### config.mk
export PLATFORM = ihp-sg13g2
export DESIGN_NAME = move_scan_ctrl
export DESIGN_NICKNAME = d
export VERILOG_FILES = /design/src/rtl/reversi_pkg.sv /design/src/rtl/dir_stepper.sv /design/src/rtl/move_scan_ctrl.sv
export SDC_FILE = /design/constraint.sdc
export NUM_CORES = 1
export LEC_CHECK = 0
export BUFFER_PORTS_ARGS = -buffer_cell sg13g2_buf_2
export CORE_MARGIN = 35
export CORE_UTILIZATION = 56
export DETAILED_ROUTE_END_ITERATION = 12
export PLACE_DENSITY = 0.87
export SLEW_MARGIN = 20
export SYNTH_ARGS = -nofsm -noshare
export SYNTH_HDL_FRONTEND = slang
export SYNTH_SLANG_ARGS = --single-unit
### constraint.sdc
create_clock -name clk -period 2.5 [get_ports clk]
set_input_delay 0.25 -clock clk [delete_from_list [all_inputs] [get_ports clk]]
set_output_delay 0.25 -clock clk [all_outputs]
set_load 0.05 [all_outputs]
### src/rtl/reversi_pkg.sv
// Shared definitions for the Reversi move scanner.
//   - cell encoding constants (2'b0x is empty, 2'b10 white, 2'b11 black)
//   - direction enum and the dx/dy step lookups
//   - cell_at(): extracts one 2-bit cell from the 128-bit board vector
//   - FSM state type and state constants
package reversi_pkg;

  localparam logic [1:0] CELL_EMPTY = 2'b00;
  localparam logic [1:0] CELL_WHITE = 2'b10;
  localparam logic [1:0] CELL_BLACK = 2'b11;

  typedef enum logic [2:0] {
    DIR_UP    = 3'd0,
    DIR_DOWN  = 3'd1,
    DIR_LEFT  = 3'd2,
    DIR_RIGHT = 3'd3,
    DIR_LT    = 3'd4,
    DIR_LB    = 3'd5,
    DIR_RT    = 3'd6,
    DIR_RB    = 3'd7
  } dir_e;

  typedef logic [1:0] state_t;
  localparam state_t ST_IDLE   = 2'd0;
  localparam state_t ST_ORIGIN = 2'd1;
  localparam state_t ST_WALK   = 2'd2;
  localparam state_t ST_DONE   = 2'd3;

  function automatic logic signed [3:0] dx(input logic [2:0] d);
    case (d)
      DIR_LEFT, DIR_LT, DIR_LB:  dx = -4'sd1;
      DIR_RIGHT, DIR_RT, DIR_RB: dx = 4'sd1;
      default:                   dx = 4'sd0;
    endcase
  endfunction

  function automatic logic signed [3:0] dy(input logic [2:0] d);
    case (d)
      DIR_UP, DIR_LT, DIR_RT:   dy = -4'sd1;
      DIR_DOWN, DIR_LB, DIR_RB: dy = 4'sd1;
      default:                  dy = 4'sd0;
    endcase
  endfunction

  // Cell (cx, cy) sits at bit offset 2*(8*cx+cy) = {cx, cy, 1'b0}.
  function automatic logic [1:0] cell_at(input logic [127:0] b,
                                         input logic [2:0]   cx,
                                         input logic [2:0]   cy);
    cell_at = b[{cx, cy, 1'b0} +: 2];
  endfunction

endpackage

### src/rtl/dir_stepper.sv
// Combinational one-cell step of the scan cursor.
// Ports:
//   cur_x_i, cur_y_i  signed 4-bit cursor (always on-board when used)
//   dir_i             direction index 0..7
//   nxt_x_o, nxt_y_o  cursor moved one cell along dir_i
//   off_o             moved cursor lies outside the 8x8 board
module dir_stepper
  import reversi_pkg::*;
(
  input  logic signed [3:0] cur_x_i,
  input  logic signed [3:0] cur_y_i,
  input  logic [2:0]        dir_i,
  output logic signed [3:0] nxt_x_o,
  output logic signed [3:0] nxt_y_o,
  output logic              off_o
);

  assign nxt_x_o = cur_x_i + dx(dir_i);
  assign nxt_y_o = cur_y_i + dy(dir_i);

  // Inputs are in 0..7, so results are in -1..8; 8 wraps to -8 in 4-bit
  // signed, which makes the sign bit a complete off-board test.
  assign off_o = nxt_x_o[3] | nxt_y_o[3];

endmodule

### src/rtl/move_scan_ctrl.sv
// Reversi legal-move scanner. Snapshots the board on an accepted start,
// walks the eight directions from the origin one cell per cycle and reports
// which directions capture, whether the move is legal and (optionally) the
// 64-cell flip mask.
// Ports:
//   clk           rising-edge clock
//   resetn        synchronous reset, ACTIVE-HIGH despite its name
//   start         scan request, accepted only while idle
//   x, y          origin column / row
//   player_black  1 = black to move
//   board         128-bit board, cell (cx,cy) at bits [2*(8*cx+cy) +: 2]
//   busy          scan in progress (ORIGIN, WALK, DONE)
//   done          one-cycle pulse, results final
//   legal         OR of dir_mask
//   dir_mask      bit d = direction d captures
//   flip_mask     bit 8*cx+cy = disc to flip
// Build option: define MOVE_SCAN_FLIP_EN to build the flip-mask logic;
// without it flip_mask is tied to 0 and timing is unchanged.
module move_scan_ctrl
  import reversi_pkg::*;
#(
  parameter int BOARD_W   = 8,
  parameter int CELL_BITS = 2
)
(
  input  logic                                 clk,
  input  logic                                 resetn,
  input  logic                                 start,
  input  logic [2:0]                           x,
  input  logic [2:0]                           y,
  input  logic                                 player_black,
  input  logic [BOARD_W*BOARD_W*CELL_BITS-1:0] board,
  output logic                                 busy,
  output logic                                 done,
  output logic                                 legal,
  output logic [7:0]                           dir_mask,
  output logic [BOARD_W*BOARD_W-1:0]           flip_mask
);

  state_t                              state_q, state_d;
  logic [BOARD_W*BOARD_W*CELL_BITS-1:0] board_q;
  logic [2:0]                          org_x_q, org_y_q;
  logic                                pb_q;
  logic [2:0]                          dir_q, dir_d;
  logic signed [3:0]                   cur_x_q, cur_x_d, cur_y_q, cur_y_d;
  logic                                off_q, off_d;
  logic [2:0]                          run_q, run_d;
  logic [7:0]                          dir_mask_q, dir_mask_d;

  logic [1:0]        cur_cell, org_cell;
  logic              is_opp, is_own;
  logic              accept;
  logic              step_cont;
  logic signed [3:0] st_x, st_y, nxt_x, nxt_y;
  logic [2:0]        st_dir;
  logic              nxt_off;

  assign accept   = (state_q == ST_IDLE) && start;
  assign cur_cell = cell_at(board_q, cur_x_q[2:0], cur_y_q[2:0]);
  assign org_cell = cell_at(board_q, org_x_q, org_y_q);
  assign is_opp   = !off_q && (cur_cell == (pb_q ? CELL_WHITE : CELL_BLACK));
  assign is_own   = !off_q && (cur_cell == (pb_q ? CELL_BLACK : CELL_WHITE));

  // Single stepper: advance the cursor while a run of opponent discs
  // continues, otherwise start the next direction from the origin.
  assign step_cont = (state_q == ST_WALK) && is_opp;
  assign st_x      = step_cont ? cur_x_q : $signed({1'b0, org_x_q});
  assign st_y      = step_cont ? cur_y_q : $signed({1'b0, org_y_q});
  assign st_dir    = (state_q != ST_WALK) ? 3'd0 :
                     (is_opp ? dir_q : dir_q + 3'd1);

  dir_stepper u_step (
    .cur_x_i (st_x),
    .cur_y_i (st_y),
    .dir_i   (st_dir),
    .nxt_x_o (nxt_x),
    .nxt_y_o (nxt_y),
    .off_o   (nxt_off)
  );

`ifdef MOVE_SCAN_FLIP_EN
  logic [63:0] pend_q, pend_d;
  logic [63:0] flip_q, flip_d;
  logic [5:0]  cur_idx;
  assign cur_idx = {cur_x_q[2:0], cur_y_q[2:0]};
`endif

  always_comb begin
    state_d    = state_q;
    dir_d      = dir_q;
    cur_x_d    = cur_x_q;
    cur_y_d    = cur_y_q;
    off_d      = off_q;
    run_d      = run_q;
    dir_mask_d = dir_mask_q;
`ifdef MOVE_SCAN_FLIP_EN
    pend_d     = pend_q;
    flip_d     = flip_q;
`endif
    case (state_q)
      ST_IDLE: begin
        if (start) begin
          state_d    = ST_ORIGIN;
          dir_mask_d = '0;
`ifdef MOVE_SCAN_FLIP_EN
          flip_d     = '0;
`endif
        end
      end
      ST_ORIGIN: begin
        if (org_cell[1]) begin
          state_d = ST_DONE;
        end else begin
          state_d = ST_WALK;
          dir_d   = 3'd0;
          cur_x_d = nxt_x;
          cur_y_d = nxt_y;
          off_d   = nxt_off;
          run_d   = 3'd0;
`ifdef MOVE_SCAN_FLIP_EN
          pend_d  = '0;
`endif
        end
      end
      ST_WALK: begin
        if (is_opp) begin
          run_d   = (run_q == 3'd6) ? 3'd6 : run_q + 3'd1;
          cur_x_d = nxt_x;
          cur_y_d = nxt_y;
          off_d   = nxt_off;
`ifdef MOVE_SCAN_FLIP_EN
          pend_d[cur_idx] = 1'b1;
`endif
        end else begin
          // Off-board, empty or own disc ends this direction.
          if (is_own && (run_q != 3'd0)) begin
            dir_mask_d[dir_q] = 1'b1;
`ifdef MOVE_SCAN_FLIP_EN
            flip_d = flip_q | pend_q;
`endif
          end
          if (dir_q == 3'd7) begin
            state_d = ST_DONE;
          end else begin
            dir_d   = dir_q + 3'd1;
            cur_x_d = nxt_x;
            cur_y_d = nxt_y;
            off_d   = nxt_off;
            run_d   = 3'd0;
`ifdef MOVE_SCAN_FLIP_EN
            pend_d  = '0;
`endif
          end
        end
      end
      ST_DONE: state_d = ST_IDLE;
      default: state_d = ST_IDLE;
    endcase
  end

  always_ff @(posedge clk) begin
    if (resetn) begin
      state_q    <= ST_IDLE;
      dir_q      <= 3'd0;
      dir_mask_q <= '0;
`ifdef MOVE_SCAN_FLIP_EN
      flip_q     <= '0;
`endif
    end else begin
      state_q    <= state_d;
      dir_q      <= dir_d;
      dir_mask_q <= dir_mask_d;
`ifdef MOVE_SCAN_FLIP_EN
      flip_q     <= flip_d;
`endif
    end
  end

  always_ff @(posedge clk) begin
    if (accept) begin
      board_q <= board;
      org_x_q <= x;
      org_y_q <= y;
      pb_q    <= player_black;
    end
    cur_x_q <= cur_x_d;
    cur_y_q <= cur_y_d;
    off_q   <= off_d;
    run_q   <= run_d;
`ifdef MOVE_SCAN_FLIP_EN
    pend_q  <= pend_d;
`endif
  end

  assign busy     = (state_q != ST_IDLE);
  assign done     = (state_q == ST_DONE);
  // An occupied origin skips the walk, so the mask is already zero there.
  assign legal    = |dir_mask_q;
  assign dir_mask = dir_mask_q;
`ifdef MOVE_SCAN_FLIP_EN
  assign flip_mask = flip_q;
`else
  assign flip_mask = '0;
`endif

endmodule

### ihp-sg13g2_excerpts/config.mk
# Some lines of ihp-sg13g2/config.mk
# The design's config.mk overrides what is set with ?=.
export DONT_USE_CELLS += \
sg13g2_lgcp_1 \
sg13g2_sighold \
sg13g2_slgcp_1 \
sg13g2_dfrbp_2
export CORE_MARGIN ?= 17.5
export PLACE_DENSITY ?= 0.65
export MIN_ROUTING_LAYER    ?= Metal2
export MAX_ROUTING_LAYER    ?= Metal5
### ihp-sg13g2_excerpts/tech.lef
# Some lines of ihp-sg13g2/lef/sg13g2_tech.lef
LAYER Metal1
  TYPE ROUTING ;
  DIRECTION HORIZONTAL ;
  PITCH 0.42 ;
  WIDTH 0.16 ;
END Metal1
LAYER Metal2
  TYPE ROUTING ;
  DIRECTION VERTICAL ;
  PITCH 0.48 ;
  WIDTH 0.20 ;
END Metal2
LAYER Metal3
  TYPE ROUTING ;
  DIRECTION HORIZONTAL ;
  PITCH 0.42 ;
  WIDTH 0.20 ;
END Metal3
LAYER Metal4
  TYPE ROUTING ;
  DIRECTION VERTICAL ;
  PITCH 0.48 ;
  WIDTH 0.20 ;
END Metal4
LAYER Metal5
  TYPE ROUTING ;
  DIRECTION HORIZONTAL ;
  PITCH 0.42 ;
  WIDTH 0.20 ;
END Metal5
# Some lines of ihp-sg13g2/lef/sg13g2_stdcell.lef
SITE CoreSite
  CLASS CORE ;
  SIZE 0.48 BY 3.78 ;
END CoreSite
### ihp-sg13g2_excerpts/setRC.tcl
# Some lines of ihp-sg13g2/setRC.tcl
# kohm/um and pF/um, for estimates until the routed wires are extracted.
set_layer_rc -layer Metal2 -resistance 2.53519E-03 -capacitance 1.69121E-04
set_layer_rc -layer Metal3 -resistance 1.54329E-03 -capacitance 1.82832E-04
set_layer_rc -layer Metal4 -resistance 6.31424E-04 -capacitance 1.66454E-04
set_layer_rc -layer Metal5 -resistance 6.84051E-04 -capacitance 8.57431E-05
set_wire_rc -signal -resistance 2.07259E-03 -capacitance 1.73072E-04
set_wire_rc -clock -resistance 2.48603E-03 -capacitance 1.44812E-04
### ihp-sg13g2_excerpts/cells.lib
/* Excerpt of the cell library that the flow read, with its values unchanged. Cells: for some kinds
   of gate, the type with the most instances after synthesis of run 1. Some cells of the worst setup
   path after synthesis of run 1 are included. Delay tables are given for some arcs of that path,
   cut to the rows and columns near its slews and loads. Of an arc's conditions, only those that set
   its delay on the path are kept. The other tables are samples, cut to their first index points.
   Other cells, attributes and tables are omitted. */
/* ihp-sg13g2/lib/sg13g2_stdcell_typ_1p20V_25C.lib */
library (sg13g2_stdcell_typ_1p20V_25C) {
  delay_model : table_lookup;
  capacitive_load_unit (1,pf);
  leakage_power_unit : "1pW";
  time_unit : "1ns";
  voltage_unit : "1V";
  nom_temperature : 25;
  nom_voltage : 1.2;
  operating_conditions (sg13g2_stdcell_typ_1p20V_25C) {
    process : 1;
    temperature : 25;
    voltage : 1.2;
  }
  lu_table_template (TIMING_DELAY_7x7ds1) {
    variable_1 : input_net_transition;
    variable_2 : total_output_net_capacitance;
  }
  power_lut_template (passive_POWER_7x1ds1) {
    variable_1 : input_transition_time;
  }
  cell (sg13g2_a21o_1) {
    area : 12.7008;
    pin (X) {
      direction : "output";
      function : "((A1*A2)+B1)";
      timing () {
        related_pin : "B1";
        timing_sense : positive_unate;
        timing_type : combinational;
        when : "(A1 * !A2)";
        cell_fall (TIMING_DELAY_7x7ds1) {
          index_1 ("0.0186, 0.0966");
          index_2 ("0.001, 0.0234");
          values ( \
            "0.0901402, 0.154753", \
            "0.12255, 0.187535" \
          );
        }
      }
    }
    pin (A1) {
      direction : "input";
      capacitance : 0.00271758;
      rise_capacitance : 0.00270998;
      fall_capacitance : 0.00272519;
    }
    pin (A2) {
      direction : "input";
      capacitance : 0.00280734;
      rise_capacitance : 0.00285139;
      fall_capacitance : 0.00276328;
    }
    pin (B1) {
      direction : "input";
      capacitance : 0.00263163;
      rise_capacitance : 0.00269596;
      fall_capacitance : 0.00256731;
    }
  }
  cell (sg13g2_buf_1) {
    area : 7.2576;
    cell_leakage_power : 110.317;
    pin (X) {
      direction : "output";
      function : "A";
    }
    pin (A) {
      direction : "input";
      capacitance : 0.00226339;
      rise_capacitance : 0.00229273;
      fall_capacitance : 0.00223405;
    }
  }
  cell (sg13g2_buf_8) {
    area : 23.5872;
    pin (X) {
      direction : "output";
      function : "A";
      timing () {
        related_pin : "A";
        timing_sense : positive_unate;
        timing_type : combinational;
        cell_rise (TIMING_DELAY_7x7ds1) {
          index_1 ("0.0186, 0.0966");
          index_2 ("0.001, 0.1872");
          values ( \
            "0.0558704, 0.128711", \
            "0.0936785, 0.167695" \
          );
        }
      }
    }
    pin (A) {
      direction : "input";
      capacitance : 0.00856578;
      rise_capacitance : 0.00870885;
      fall_capacitance : 0.00842272;
    }
  }
  cell (sg13g2_dfrbpq_1) {
    area : 48.9888;
    cell_leakage_power : 510.516;
    pin (Q) {
      direction : "output";
      function : "IQ";
    }
    pin (CLK) {
      direction : "input";
      capacitance : 0.00276968;
      rise_capacitance : 0.00296935;
      fall_capacitance : 0.00253673;
      internal_power () {
        rise_power (passive_POWER_7x1ds1) {
          index_1 ("0.0186, 0.0966, 0.174");
          values ( \
            "0.0110468, 0.0106605, 0.0106869" \
          );
        }
      }
    }
    pin (D) {
      direction : "input";
      capacitance : 0.00141962;
      rise_capacitance : 0.00140953;
      fall_capacitance : 0.00142972;
    }
    pin (RESET_B) {
      direction : "input";
      capacitance : 0.00508666;
      rise_capacitance : 0.00509659;
      fall_capacitance : 0.00507838;
    }
    ff (IQ,IQN) {
      clear : "RESET_B'";
      clocked_on : "CLK";
      next_state : "D";
    }
  }
  cell (sg13g2_mux2_1) {
    area : 18.144;
    cell_leakage_power : 246.339;
    pin (X) {
      direction : "output";
      function : "(!S*A0)+(S*A1)";
      timing () {
        related_pin : "S";
        timing_sense : positive_unate;
        timing_type : combinational;
        when : "(!A0 * A1)";
        cell_rise (TIMING_DELAY_7x7ds1) {
          index_1 ("0.174, 0.3294");
          index_2 ("0.001, 0.0234");
          values ( \
            "0.136715, 0.207691", \
            "0.171314, 0.244714" \
          );
        }
      }
    }
    pin (A0) {
      direction : "input";
      capacitance : 0.00278055;
      rise_capacitance : 0.00282301;
      fall_capacitance : 0.00273808;
    }
    pin (A1) {
      direction : "input";
      capacitance : 0.00288461;
      rise_capacitance : 0.0029269;
      fall_capacitance : 0.00284232;
    }
    pin (S) {
      direction : "input";
      capacitance : 0.00505031;
      rise_capacitance : 0.00509659;
      fall_capacitance : 0.00500403;
    }
  }
  cell (sg13g2_nand3b_1) {
    area : 12.7008;
    pin (Y) {
      direction : "output";
      function : "!(!A_N*B*C)";
      timing () {
        related_pin : "C";
        timing_sense : negative_unate;
        timing_type : combinational;
        cell_fall (TIMING_DELAY_7x7ds1) {
          index_1 ("0.0186, 0.0966");
          index_2 ("0.001, 0.0234");
          values ( \
            "0.0602347, 0.196311", \
            "0.0852217, 0.226951" \
          );
        }
      }
    }
    pin (A_N) {
      direction : "input";
      capacitance : 0.00222256;
      rise_capacitance : 0.00225252;
      fall_capacitance : 0.00219259;
    }
    pin (B) {
      direction : "input";
      capacitance : 0.00297309;
      rise_capacitance : 0.00307879;
      fall_capacitance : 0.00286738;
    }
    pin (C) {
      direction : "input";
      capacitance : 0.00298984;
      rise_capacitance : 0.00311115;
      fall_capacitance : 0.00286853;
    }
  }
  cell (sg13g2_nor4_1) {
    area : 10.8864;
    pin (Y) {
      direction : "output";
      function : "!(A+B+C+D)";
      timing () {
        related_pin : "A";
        timing_sense : negative_unate;
        timing_type : combinational;
        cell_rise (TIMING_DELAY_7x7ds1) {
          index_1 ("0.0186, 0.0966");
          index_2 ("0.001, 0.0234");
          values ( \
            "0.11587, 0.382602", \
            "0.141161, 0.408673" \
          );
        }
      }
    }
    pin (A) {
      direction : "input";
      capacitance : 0.00298675;
      rise_capacitance : 0.0029524;
      fall_capacitance : 0.00302109;
    }
    pin (B) {
      direction : "input";
      capacitance : 0.003003;
      rise_capacitance : 0.00299387;
      fall_capacitance : 0.00301212;
    }
    pin (C) {
      direction : "input";
      capacitance : 0.00297233;
      rise_capacitance : 0.00298617;
      fall_capacitance : 0.00295848;
    }
    pin (D) {
      direction : "input";
      capacitance : 0.00283259;
      rise_capacitance : 0.00292446;
      fall_capacitance : 0.00274073;
    }
  }
  cell (sg13g2_xnor2_1) {
    area : 14.5152;
    pin (Y) {
      direction : "output";
      function : "!(A^B)";
      timing () {
        related_pin : "B";
        timing_sense : non_unate;
        timing_type : combinational;
        cell_rise (TIMING_DELAY_7x7ds1) {
          index_1 ("0.0966, 0.174, 0.3294");
          index_2 ("0.001, 0.0234");
          values ( \
            "0.0754391, 0.216223", \
            "0.0931871, 0.250497", \
            "0.117208, 0.310498" \
          );
        }
      }
    }
    pin (A) {
      direction : "input";
      capacitance : 0.00562179;
      rise_capacitance : 0.00565498;
      fall_capacitance : 0.0055886;
    }
    pin (B) {
      direction : "input";
      capacitance : 0.00508831;
      rise_capacitance : 0.00510961;
      fall_capacitance : 0.00506701;
    }
  }
}
-- The excerpt's cells in the synthesized netlist of run 1
- instances and area (cell type ; count ; area (um^2)):
    mux2_1 ; 184 ; 3338.5
    dfrbpq_1 ; 160 ; 7838.2
    buf_1 ; 103 ; 747.5
    nor4_1 ; 14 ; 152.4
    a21o_1 ; 8 ; 101.6
    buf_8 ; 6 ; 141.5
    nand3b_1 ; 4 ; 50.8
    xnor2_1 ; 3 ; 43.5
    types not in the excerpt (26) ; 293 ; 3795.5
    all cells ; 775 ; 16209.7

-- Cell delays on the worst setup path before layout of run 1
No wires, ideal clock.
- kind: register to register
- launch clock arrival: 0.0000 ns
- arcs (cell type ; pins ; edge in and out ; input transition (ns) ; load (pF) ; arc delay (ns)):
    dfrbpq_1 ; CLK -> Q ; rise -> rise ; 0.0000 ; 0.0087 ; 0.1698
    buf_8 ; A -> X ; rise -> rise ; 0.0467 ; 0.0526 ; 0.0898
    buf_16 ; A -> X ; rise -> rise ; 0.0404 ; 0.0557 ; 0.0774
    mux2_1 ; S -> X ; rise -> fall ; 0.0287 ; 0.0032 ; 0.1493
    o21ai_1 ; A2 -> Y ; fall -> rise ; 0.0358 ; 0.0029 ; 0.0787
    nor4_1 ; D -> Y ; rise -> fall ; 0.0708 ; 0.0030 ; 0.0486
    nor4_1 ; A -> Y ; fall -> rise ; 0.0393 ; 0.0051 ; 0.1714
    mux2_1 ; S -> X ; rise -> fall ; 0.1484 ; 0.0026 ; 0.1909
    buf_2 ; A -> X ; fall -> fall ; 0.0345 ; 0.0230 ; 0.0981
    nor4_2 ; A -> Y ; fall -> rise ; 0.0479 ; 0.0255 ; 0.2681
    mux2_1 ; S -> X ; rise -> rise ; 0.2751 ; 0.0031 ; 0.1661
    nand3b_1 ; C -> Y ; rise -> fall ; 0.0348 ; 0.0151 ; 0.1517
    xnor2_1 ; B -> Y ; fall -> rise ; 0.1521 ; 0.0086 ; 0.1401
    mux2_1 ; S -> X ; rise -> fall ; 0.1191 ; 0.0026 ; 0.1828
    a21o_1 ; B1 -> X ; fall -> fall ; 0.0347 ; 0.0014 ; 0.0980
- data arrival time: 2.0805 ns
- required time: 2.3811 ns
- path slack: 0.3005 ns

==> results of run 1 <==
## synthesized netlist by cell type, drive strengths merged
master,number,share of area
and3,1,0.00078
or3,1,0.00078
xor2,1,0.00090
mux4,38,0.089
and2,6,0.0034
nor4,16,0.012
a22oi,5,0.0033
inv,14,0.0047
dfrbpq,160,0.48
tielo,1,0.00045
mux2,184,0.21
nand2b,8,0.0045
nand2,27,0.012
nor2,46,0.021
nand3,20,0.011
nand4,4,0.0027
tiehi,1,0.00045
a221oi,5,0.0045
o21ai,24,0.013
xnor2,3,0.0027
or2,4,0.0022
nor2b,9,0.0050
a21oi,24,0.013
or4,4,0.0036
nor3,33,0.018
nand3b,4,0.0031
buf,124,0.070
a21o,8,0.0063
## cells by family after synthesis
kind of cell	synth area share
other	0.000895
AO/OA/AOI/OAI	0.0410
flip-flops	0.484
AND/OR/NAND/NOR	0.101
multiplexers	0.295
buffers and inverters	0.0750
XOR/XNOR	0.00358
## worst max-delay path by stage
stage               startpoint          to
CTS                 cur_y_q[0]       off_q
global placement    cur_y_q[2]  cur_x_q[1]
global route        cur_y_q[0]  cur_x_q[1]
detailed placement  cur_y_q[2]       off_q
floorplan           cur_y_q[2]  cur_x_q[1]
finish              cur_y_q[2]  cur_x_q[2]
## stage by stage
step / setup WS [ps] / instance area (um^2) / util
floorplan: 301 / 17800 / -
global route: -52.0 / 20500 / 0.725
CTS: 5.22 / 20300 / 0.718
global placement: 16.8 / 18700 / 0.662
finish: 50.7 / 20500 / 0.725
detailed placement: -174 / 18700 / 0.662
## flip-flops by register name, indices dropped and copies added, names as in the netlist, 2 cells and up
signal / cells
board_q: 128
dir_mask: 8
cur_x_q: 4
cur_y_q: 4
dir_q: 3
org_x_q: 3
org_y_q: 3
run_q: 3
state_q: 2
## worst max-delay path: stages, from the launching register on
cell	delay [ps]
sg13g2_dfrbpq_2	250
sg13g2_buf_8	110
sg13g2_buf_4	110
sg13g2_nand2b_1	100
sg13g2_o21ai_1	90
sg13g2_nor4_2	220
sg13g2_or4_1	150
sg13g2_a22oi_1	100
sg13g2_buf_1	100
sg13g2_nor4_2	150
sg13g2_buf_4	170
sg13g2_buf_1	80
sg13g2_buf_1	90
sg13g2_mux2_1	130
sg13g2_nand2b_1	60
sg13g2_mux2_1	140
sg13g2_a21o_1	120
sg13g2_a221oi_1	120
## power by group
part | switching, mW | internal [mW]
sequential | 0.693 | 5.09
clock | 0.843 | 1.90
combinational | 1.95 | 2.56
total | 3.48 | 9.54
## timing repair
item | in CTS | in global routing
setup buffers | 1 | 14
pin swaps | 1 | 7
cloned | 0 | 0
resized for setup | 11 | 17
setup endpoints to repair | 6 | 8
## final cells by class
cell class	count	area [um^2]
fill	1124	7780
sequential	160	7840
clock buffer	49	1500
multi-input combinational	475	7190
timing repair buffer	245	2250
inverter	14	76.2
tie	224	1630
## per-layer routing
metal,share of wire,vias up,global-route usage
Metal1,-,3472,-
Metal2,0.51,3048,0.200
Metal3,0.45,229,0.136
Metal4,0.038,6,0.00266
Metal5,0.00043,-,0
==> results list, run 1 <==
* Status: complete, but fails checks
- Violations in the final reports: max-fanout violations
- Largest net degree at the start of global routing: 17
- Clock tree synthesis inserted a total of 49 buffers.
- The setup check on the worst reg-to-reg path leaves a slack of 50 ps.
- Setup violations remaining at the end of the flow were counted as 0.
- The area growth from synthesis to layout is 26.4%.
* Clock root buffer: sg13g2_buf_8
* Kind of capture point of the worst setup path: flip-flop
- For this run, design rule violations remaining after detail routing come to 0.
* Final period util: 0.980
- For this floorplan the total number of well-tap instances is 0.
* Number of max-cap violations: 0
- The clock drives 160 sinks.
* Total number of vias: 6755
- The die covers 0.0577 mm^2.
* Cells after DPL: 1103
* Gate Count Post-Synth: 775
- GR Overflow Total: 0
- The worst register-to-register path ends at cur_x_q[2].
* Number of hold buffers added after cts: 0
* Leakage power of the design: 658 nW
- Timing would allow up to 408 MHz.
- The top cell types in the final layout, fill and taps aside, are sg13g2_mux2_1, sg13g2_tiehi, sg13g2_dfrbpq_1, sg13g2_buf_2, sg13g2_buf_1.
* Relative slew slack: 0.822
- Clock tree from TritonCTS: built
- Final net count: 1307
- Power, Total: 13.0 mW
- In this run the worst hold path is classified as in -> reg.
* Final worst hold slack: 49.0 ps
* Syn avg cell area: 20.9 um^2
* Die Height: 240 um
- Combined global-route utilization of all metal layers: 0.0832
- Summed over all failing endpoints, the final setup total negative slack is 0 ps.
- Number of warnings printed during yosys synthesis: 1
* Via count of the first global-routing pass: 7052
- Class of the most critical setup path: reg -> reg
* Final worst path period need: 2450 ps
- Number of antenna violations at the first check in global routing: 0
* Number of diodes added for antenna fixing: 0
* Synth Register Bits: 160
- Non-Filler Instances: 1167
- Pins over their fanout limit: 1
* Clock latency on the worst-skew pair: 370 ps
- HP Start: resetn
* Critical path required time: 2730 ps
* Global placer's final weighted congestion: 0.587
- For this run, the detailed router's first-pass iteration total came to 5.
- Maximum clock skew at final layout: 7.00 ps
* Estimated wirelength of the detail-placed design: 29.7 mm
- DRT iter0 DRCs: 400
* Cell depth of the worst flop-to-flop path: 17
* Maximum number of buffers from clock root to sink: 3
- In this run the core area contains 44 standard-cell rows.
- In the final layout, the share of cells above drive strength 1 is 0.201.
- The count of nets left with antenna violations once routing finished came out at 0.
- The cell area that synthesis handed to floorplanning was 0.0162 mm^2.
- During placement, the flow inserted port buffers numbering 148.
- The region available for standard cell placement spans 0.0283 mm^2.
- The first global-routing pass estimated 54.2 mm of wire.
- Clock Pin Slew Worst Setup and Hold Paths: 30 ps
- The library cell used most frequently in the layout, excluding fill and tap cells, is sg13g2_mux2_1.
- For this design the ratio of total power to cell area is 636 mW/mm^2.
- After detailed routing, the Metal3 layer carries 16.8 mm of wire.
* Hold violation count in the final report: 0
- Count of unique library cells instantiated by Yosys: 34
* CTS H-Tree Depth: 5
- For this configuration, the core starts out at a cell density of 0.574.
* Number of placed I/O pins: 213
* Max Slew Vio Count: 0
- For the worst setup path, the data arrival time is 2670 ps.
* Startpoint kind of the worst setup timing path: flip-flop
- The floorplan step set the die width to 240 um.
- For this block, the routed nets add up to 37.5 mm of wire.
* Hold path endpoint: dir_q[2]
- DR WL Metal4: 1.42 mm
* Wirelength per Cell: 32.2 um
- Sequential fraction of the synthesis area: 0.484
- For the pin with the worst max-slew slack, the measured transition is 447 ps.
* RR Startpoint: cur_y_q[2]
- Using the TritonRoute via totals, the vias-per-cell ratio works out to 5.79.
- After detailed routing, the wire length on Metal2 is 19.3 mm.
* Peak fanout along the critical path: 6
- Along the worst hold path, the cell count comes to 2.
- VDD sags by at most 19.0 mV.
No activity file was read; power rests on OpenSTA's default activity.
==> run 2: changes to the inputs <==
ABC_CLOCK_PERIOD_IN_PS = 2500   (was unset)
CORE_UTILIZATION = 55   (was 56)
PLACE_DENSITY = 0.86   (was 0.87)
SYNTH_HIERARCHICAL = 1   (was unset)
==> run 2 against run 1 <==
  * The run ends with max-fanout violations, negative setup slack unresolved
  * Combinational power decreased by 0.9%
  * Count of clock-buffer cells in the layout unchanged
  * Sequential power about the same
  * Worst hold slack improved by 13 ps
  * Register-to-register slack lost 140 ps
  * Flip-flop and latch count is the same
  * Routed wire length decreased by 2.6%
  * Clock power is essentially flat
  * Critical endpoint is now cur_y_q[2]
==> results list, run 2 <==
- From bottom edge to top edge, the die measures 240 um.
* Flip-flop count of the largest register, all copies and words added: 128
- RSZ-0062 raised after global routing: yes
* Maximum number of buffers from clock root to sink: 3
* Final wirelength: 36.5 mm
- Count of unique library cells instantiated by Yosys: 38
- Number of placed I/O pins: 213
* Die extent in x: 240 um
- Counting every instance in the synthesized netlist gives 723.
- Floorplan Core Area: 0.0283 mm^2
- The worst-case IR drop observed on VDD is 13.3 mV.
- Number of clock buffers inserted by TritonCTS: 49
* Final net count: 1263
* Number of warnings printed during yosys synthesis: 4
- Leading cell types in the layout, fill and taps excluded: sg13g2_mux2_1, sg13g2_tiehi, sg13g2_dfrbpq_1, sg13g2_buf_2, sg13g2_buf_1
- Tap Cells: 0
- Power share of the sequential group: 0.444
- Pins over their fanout limit: 1
- Most common cell after layout, fill and taps aside: sg13g2_mux2_1
- Largest net degree at the start of global routing: 17
- Final antenna-violating net count: 0
- Dividing the detail-routed wire length by the instance count gives 32.5 um.
* Predominant post-synthesis flop cell: sg13g2_dfrbpq_1
* Setup slack of the critical path after layout: -85.0 ps
* Data arrival at the endpoint of the critical path: 2850 ps
* Class of the most critical setup path: reg -> reg
* Final worst hold slack: 62.2 ps
* Area growth, synth to finish: 26.9%
* CTS H-Tree Depth: 5
* Estimated wirelength of the detail-placed design: 29.1 mm
- Synth Register Bits: 160
* Max Slew Vio Count: 0
- Hold violation count in the final report: 0
* Peak fanout along the critical path: 8
- Internal power of the cells: 9.60 mW
* Initial core utilization: 0.564
- Maximum clock skew at final layout: 20.8 ps
- Placement-stage worst setup slack: -166 ps
* Library cell occupying the most area in the post-synthesis netlist: sg13g2_dfrbpq_1
* Global-route wire length before repair: 51.8 mm
* DR vias/cell: 5.72
* Count of port buffers added during placement: 148
* Row count: 44
* Sw power: 3.36 mW
- Combinational share of power: 0.345
* Net switching fraction of the power: 0.259
- Final setup violation count: 5
- Violations in the final reports: max-fanout violations, negative setup slack
- In this run the tightest slew margin relative to its limit is 0.884.
- By area the synthesized netlist is led by sg13g2_dfrbpq_1, sg13g2_mux2_1, sg13g2_mux4_1, sg13g2_buf_1, sg13g2_buf_16.
- Biggest register: board_q
- Global placer's final weighted congestion: 0.607
* Length of routed wiring on Metal2: 18.5 mm
* Kind of capture point of the worst setup path: flip-flop
- Critical path required time: 2760 ps
- Number of antenna violations at the first check in global routing: 0
- Clock-pin slew was measured on the worst setup and hold paths at 30 ps.
- Of the total power, the clock network draws 0.211.
* Clock root buffer: sg13g2_buf_8
- The detailed router used layers up to and including Metal4.
* Total number of vias: 6429
- The worst setup path is launched from a flip-flop.
* Class of the tightest hold or removal check: in -> reg
- Number of detailed-routing iterations run before antenna repair: 5
- The run finished, with violations left.
- Fraction of final layout cells sized beyond drive strength 1: 0.216
- CTS saw 160 sinks.
* Die Footprint: 0.0577 mm^2
- After detailed routing, the number of remaining DRC violations is 0.
* Placed Instance Area: 0.0183 mm^2
- Summed over all failing endpoints, the final setup total negative slack is -276 ps.
- Final worst path period need: 2590 ps
- Clock latency on the worst-skew pair: 380 ps
- For this run, the top clock speed supported by timing is 387 MHz.
- Via count of the first global-routing pass: 6739
- Of the synthesized area, sequential elements account for 0.492.
- After synthesis the cells add up to 0.0159 mm^2.
* Most frequent cell after synthesis: sg13g2_mux2_1
* Leakage power of the design: 668 nW
* Proportion of netlist area held by the largest area contributor: 0.492
- The repair_antennas step left the layout with diodes totalling 0.
* DR WL Metal3: 16.8 mm
* DR WL Metal4: 1.27 mm
* Combined global-route utilization of all metal layers: 0.0801
* Final period util: 1.03
- List of most frequent post-synthesis cells: sg13g2_mux2_1, sg13g2_dfrbpq_1, sg13g2_buf_1
* Number of max-cap violations: 0
- Power, Total: 13.0 mW
- Power per Cell Area: 640 mW/mm^2
- Worst-margin pin slew: 291 ps
- TritonCTS built the clock tree.
- The detailed router finished its first iteration with 316 violations.
* Cell area after layout: 0.0202 mm^2
- After global routing the overflow that remains totals 0.
* Syn avg cell area: 22.1 um^2
[run 2: path summary, 6_finish.rpt]
kind	from	endpoint	slack, ps	cells past startpoint
setup / recovery	cur_y_q[1]	cur_y_q[2]	-90	18
setup reg to reg	cur_y_q[1]	cur_y_q[2]	-90	18
hold reg to reg	dir_mask[4]	dir_mask[4]	300	2
hold / removal	board[106]	board_q[106]	60	2
[run 2: routing by layer]
layer / vias to the layer above / GRT usage
Metal1: 3288 / -
Metal2: 2947 / 0.191
Metal3: 194 / 0.134
Metal4: 0 / 0.00133
Metal5: - / 0
[run 2: what timing repair did]
item / in CTS / in global routing
pin swaps: 1 / 20
hold buffers: 0 / 0
setup buffers: 1 / 25
endpoints found under the setup margin: 9 / 8
gates resized for setup: 11 / 29
[run 2: power by group through the flow]
| stage | registers, mW | clock network [mW] | logic [mW] |
|---|---|---|---|
| CTS | 5.75 | 2.76 | 4.18 |
| finish | 5.75 | 2.74 | 4.47 |
| floorplan | 5.39 | 0 | 3.67 |
| global route | 5.86 | 2.87 | 4.75 |
| global placement | 5.72 | 0 | 4.02 |
| detailed placement | 5.75 | 0 | 4.09 |
[run 2: worst max-delay path, stage by stage (launching register included)]
cell	delay (ps)
sg13g2_dfrbpq_2	250
sg13g2_buf_2	160
sg13g2_nor2b_1	100
sg13g2_buf_1	120
sg13g2_nand3_1	60
sg13g2_nand2_1	90
sg13g2_nor4_2	240
sg13g2_mux2_2	250
sg13g2_a21o_2	190
sg13g2_buf_8	100
sg13g2_nand2_1	40
sg13g2_o21ai_1	120
sg13g2_buf_1	100
sg13g2_buf_2	90
sg13g2_buf_2	80
sg13g2_nor3_1	160
sg13g2_o21ai_1	110
sg13g2_xnor2_1	110
sg13g2_mux2_1	120
[run 2: stage by stage]
step / instances / utilization
after floorplan: 945 / -
after global placement: 1048 / 0.648
after detailed placement: 1048 / 0.648
after CTS: 1098 / 0.703
after global routing: 1123 / 0.716
final: 1123 / 0.716
[run 2: cell type report]
type | instances | area [um^2]
fill | 1170 | 8030
sequential | 160 | 7840
multi-input combinational | 430 | 6900
timing repair buffer | 245 | 2280
tie | 224 | 1630
clock buffer | 49 | 1500
inverter | 15 | 83.5
[run 2: logic make-up after synthesis]
family	share of synthesized area
xor gates and xnor gates	0.00910
and+or+nand+nor	0.0795
muxes	0.300
DFF	0.492
other	0.000910
buffers and inverters	0.0795
AOI/OAI and AO/OA	0.0391
==> run 3: changes to the inputs <==
ABC_CLOCK_PERIOD_IN_PS = 2600   (was 2500)
clock period = 2.6 ns   (was 2.5 ns; I/O delays follow)
==> run 3 against run 2 <==
  * The run ends with max-fanout violations unresolved
  * Utilization down 0.60 points
  * Total power is 4.8% lower
  * Flip-flop and latch count did not move
  * Critical path depth shrank 3
  * Clock power decreased by 4%
  * Design area is 0.84% lower
  * Non-clock buffer count fell by 12
  * Setup slack gained 160 ps
  * Combinational power shrank 6.9%
  * Critical endpoint is now off_q
  * Highest routed layer unchanged
==> results list, run 3 (synthesis gave the netlist of run 2 again) <==
- Count of port buffers added during placement: 148
- Class of the tightest hold or removal check: in -> reg
- Area growth, synth to finish: 25.8%
- Global placer's final weighted congestion: 0.607
- Floorplan Core Area: 0.0283 mm^2
* Clock tree from TritonCTS: built
* FF+latch area: 0.00784 mm^2
* Setup TNS Final: 0 ps
- DRT iter0 DRCs: 299
- Number of antenna violations at the first check in global routing: 0
- Combined global-route utilization of all metal layers: 0.0815
* Initial core utilization: 0.564
* Global-route wire length before repair: 52.4 mm
- Counting flops per register, the top entry is board_q.
- The library cell used most frequently in the layout, excluding fill and tap cells, is sg13g2_mux2_1.
* CTS H-Tree Depth: 5
* Final worst hold slack: 78.6 ps
- Clock latency on the worst-skew pair, taken at its later pin, is 370 ps.
- GR Util Metal2: 0.196
* Final net count: 1251
- Power per Cell Area: 614 mW/mm^2
- Estimated wirelength of the detail-placed design: 28.9 mm
- The clock drives 160 sinks.
- The repair_antennas step left the layout with diodes totalling 0.
- Overall power consumption after layout is estimated at 12.3 mW.
- The run finished, with violations left.
- The via count of the first global-routing pass came to 6820.
- Setup violations remaining at the end of the flow were counted as 0.
* Number of placed I/O pins: 213
* Maximum number of buffers from clock root to sink: 3
* Footprint of the multi-input gates: 0.00687 mm^2
- The signal on the critical path passes through buf_8 -> buf_2 -> mux2_1 -> nor2_1 -> nor4_1 -> nor4_2 -> mux2_2 -> a21o_2 -> buf_1 -> o21ai_1 -> and4_1 -> a22oi_1 -> a21o_1 -> a21o_1 -> mux2_1.
- Filler Cells Inserted: 1148
* Placed Instance Area: 0.0183 mm^2
- Final wirelength: 36.7 mm
- Row count: 44
* Total DRC errors in the routed layout: 0
* GR Overflow Total: 0
* Die Footprint: 0.0577 mm^2
- Clock tree synthesis inserted a total of 49 buffers.
- At the pin with the least slew margin, the transition time is 319 ps.
- DR vias/cell: 5.70
* Fraction of final layout cells sized beyond drive strength 1: 0.214
* Critical-path top delay cell: sg13g2_mux2_2
* Clock Pin Slew Worst Setup and Hold Paths: 30 ps
- Headroom to the max-slew limit came out at 0.873.
- Of all nets on the critical path, the largest fanout is 8.
* Worst path max stage delay: 240 ps
* Busiest metal layer after global routing: Metal2
- Data arrival at the endpoint of the critical path: 2780 ps
- Final worst path period need: 2520 ps
- Tap Cells: 0
- Number of detailed-routing iterations run before antenna repair: 4
- For this design the static power due to leakage is 684 nW.
* Violations in the final reports: max-fanout violations
- Class of the most critical setup path: reg -> reg
- Across the run, the number of max-cap violations was 0.
* Flip-flop count of the largest register, all copies and words added: 128
- Maximum clock skew at final layout: 10.2 ps
- VDD sags by at most 10.4 mV.
- Hold violation count in the final report: 0
- Routing usage on Metal4: 0.00141
* Leading cell types in the layout, fill and taps excluded: sg13g2_mux2_1, sg13g2_buf_2, sg13g2_tiehi, sg13g2_dfrbpq_1, sg13g2_tielo
- For this run, global-route usage on Metal3 was measured as 0.134.
- Cell area after layout: 0.0201 mm^2
- Startpoint kind of the worst setup timing path: flip-flop
- Of the available clock period, the critical path in the final layout requires 0.971.
- From bottom edge to top edge, the die measures 240 um.
* Max Slew Vio Count: 0
* Total number of vias: 6329
- Entering global routing, the biggest net connects 17 pins.
* Timing-limited maximum frequency: 396 MHz
- Wirelength per Cell: 33.0 um
- Pins over their fanout limit: 1
- Kind of capture point of the worst setup path: flip-flop
* Critical path required time: 2850 ps
* Final antenna-violating net count: 0
- Die extent in x: 240 um
* Clock root buffer: sg13g2_buf_8
==> run 3: cell count changes in the layout (fill, tap and decap cells not counted), moves of 2 or more <==
cell | before | now
sg13g2_buf_1 | 72 | 60
sg13g2_nor4_2 | 5 | 3
sg13g2_mux2_2 | 4 | 1
sg13g2_buf_4 | 6 | 3
sg13g2_mux2_1 | 182 | 185
sg13g2_nor4_1 | 7 | 9
sg13g2_buf_2 | 158 | 162
==> run 3: layout make-up <==
cell class / count / share of cell area
clock buffers: 49 / 0.0750
repair buffers: 233 / 0.107
multi-input cells: 430 / 0.342
tie cells: 224 / 0.0810
flip-flops and latches: 160 / 0.391
inverters: 15 / 0.00407
==> run 3: final timing paths <==
check | depth (start not counted) | slack, ps | to | from
max reg2reg | 15 | 80 | off_q | cur_y_q[2]
min reg2reg | 2 | 300 | dir_mask[4] | dir_mask[4]
min | 2 | 80 | board_q[107] | board[107]
max | 15 | 80 | off_q | cur_y_q[2]
==> run 3: report_power, final <==
part | switching (mW) | internal [mW]
sequential | 0.649 | 4.88
clock | 0.811 | 1.82
combinational | 1.72 | 2.44
total | 3.18 | 9.15
==> run 3: per-layer routing <==
metal | vias to the layer above | routed length [um]
Metal5 | - | 0
Metal4 | 0 | 1220
Metal3 | 171 | 16600
Metal2 | 2882 | 18800
Metal1 | 3276 | -
==> run 3: critical path: cells and delay by family (launching register included) <==
family / cells / cell delay (ps)
buf+inv: 3 / 310
compound gates: 5 / 770
mux: 3 / 530
flops: 1 / 210
simple gates: 4 / 600
==> run 3: timing repair <==
action | CTS | global route
hold buffers | 0 | 0
setup buffers | 1 | 11
resized for setup | 2 | 24
pin swaps | 3 | 11
setup endpoints to repair | 6 | 8
==> run 3: per-stage QoR <==
| step | worst slack (ps) | std cells | utilization |
|---|---|---|---|
| after global routing | -43.9 | 1111 | 0.710 |
| after global placement | 19.9 | 1050 | 0.648 |
| after detailed placement | -73.5 | 1050 | 0.648 |
| after floorplan | 153 | 945 | - |
| after CTS | 18.3 | 1100 | 0.702 |
| final | 75.7 | 1111 | 0.710 |
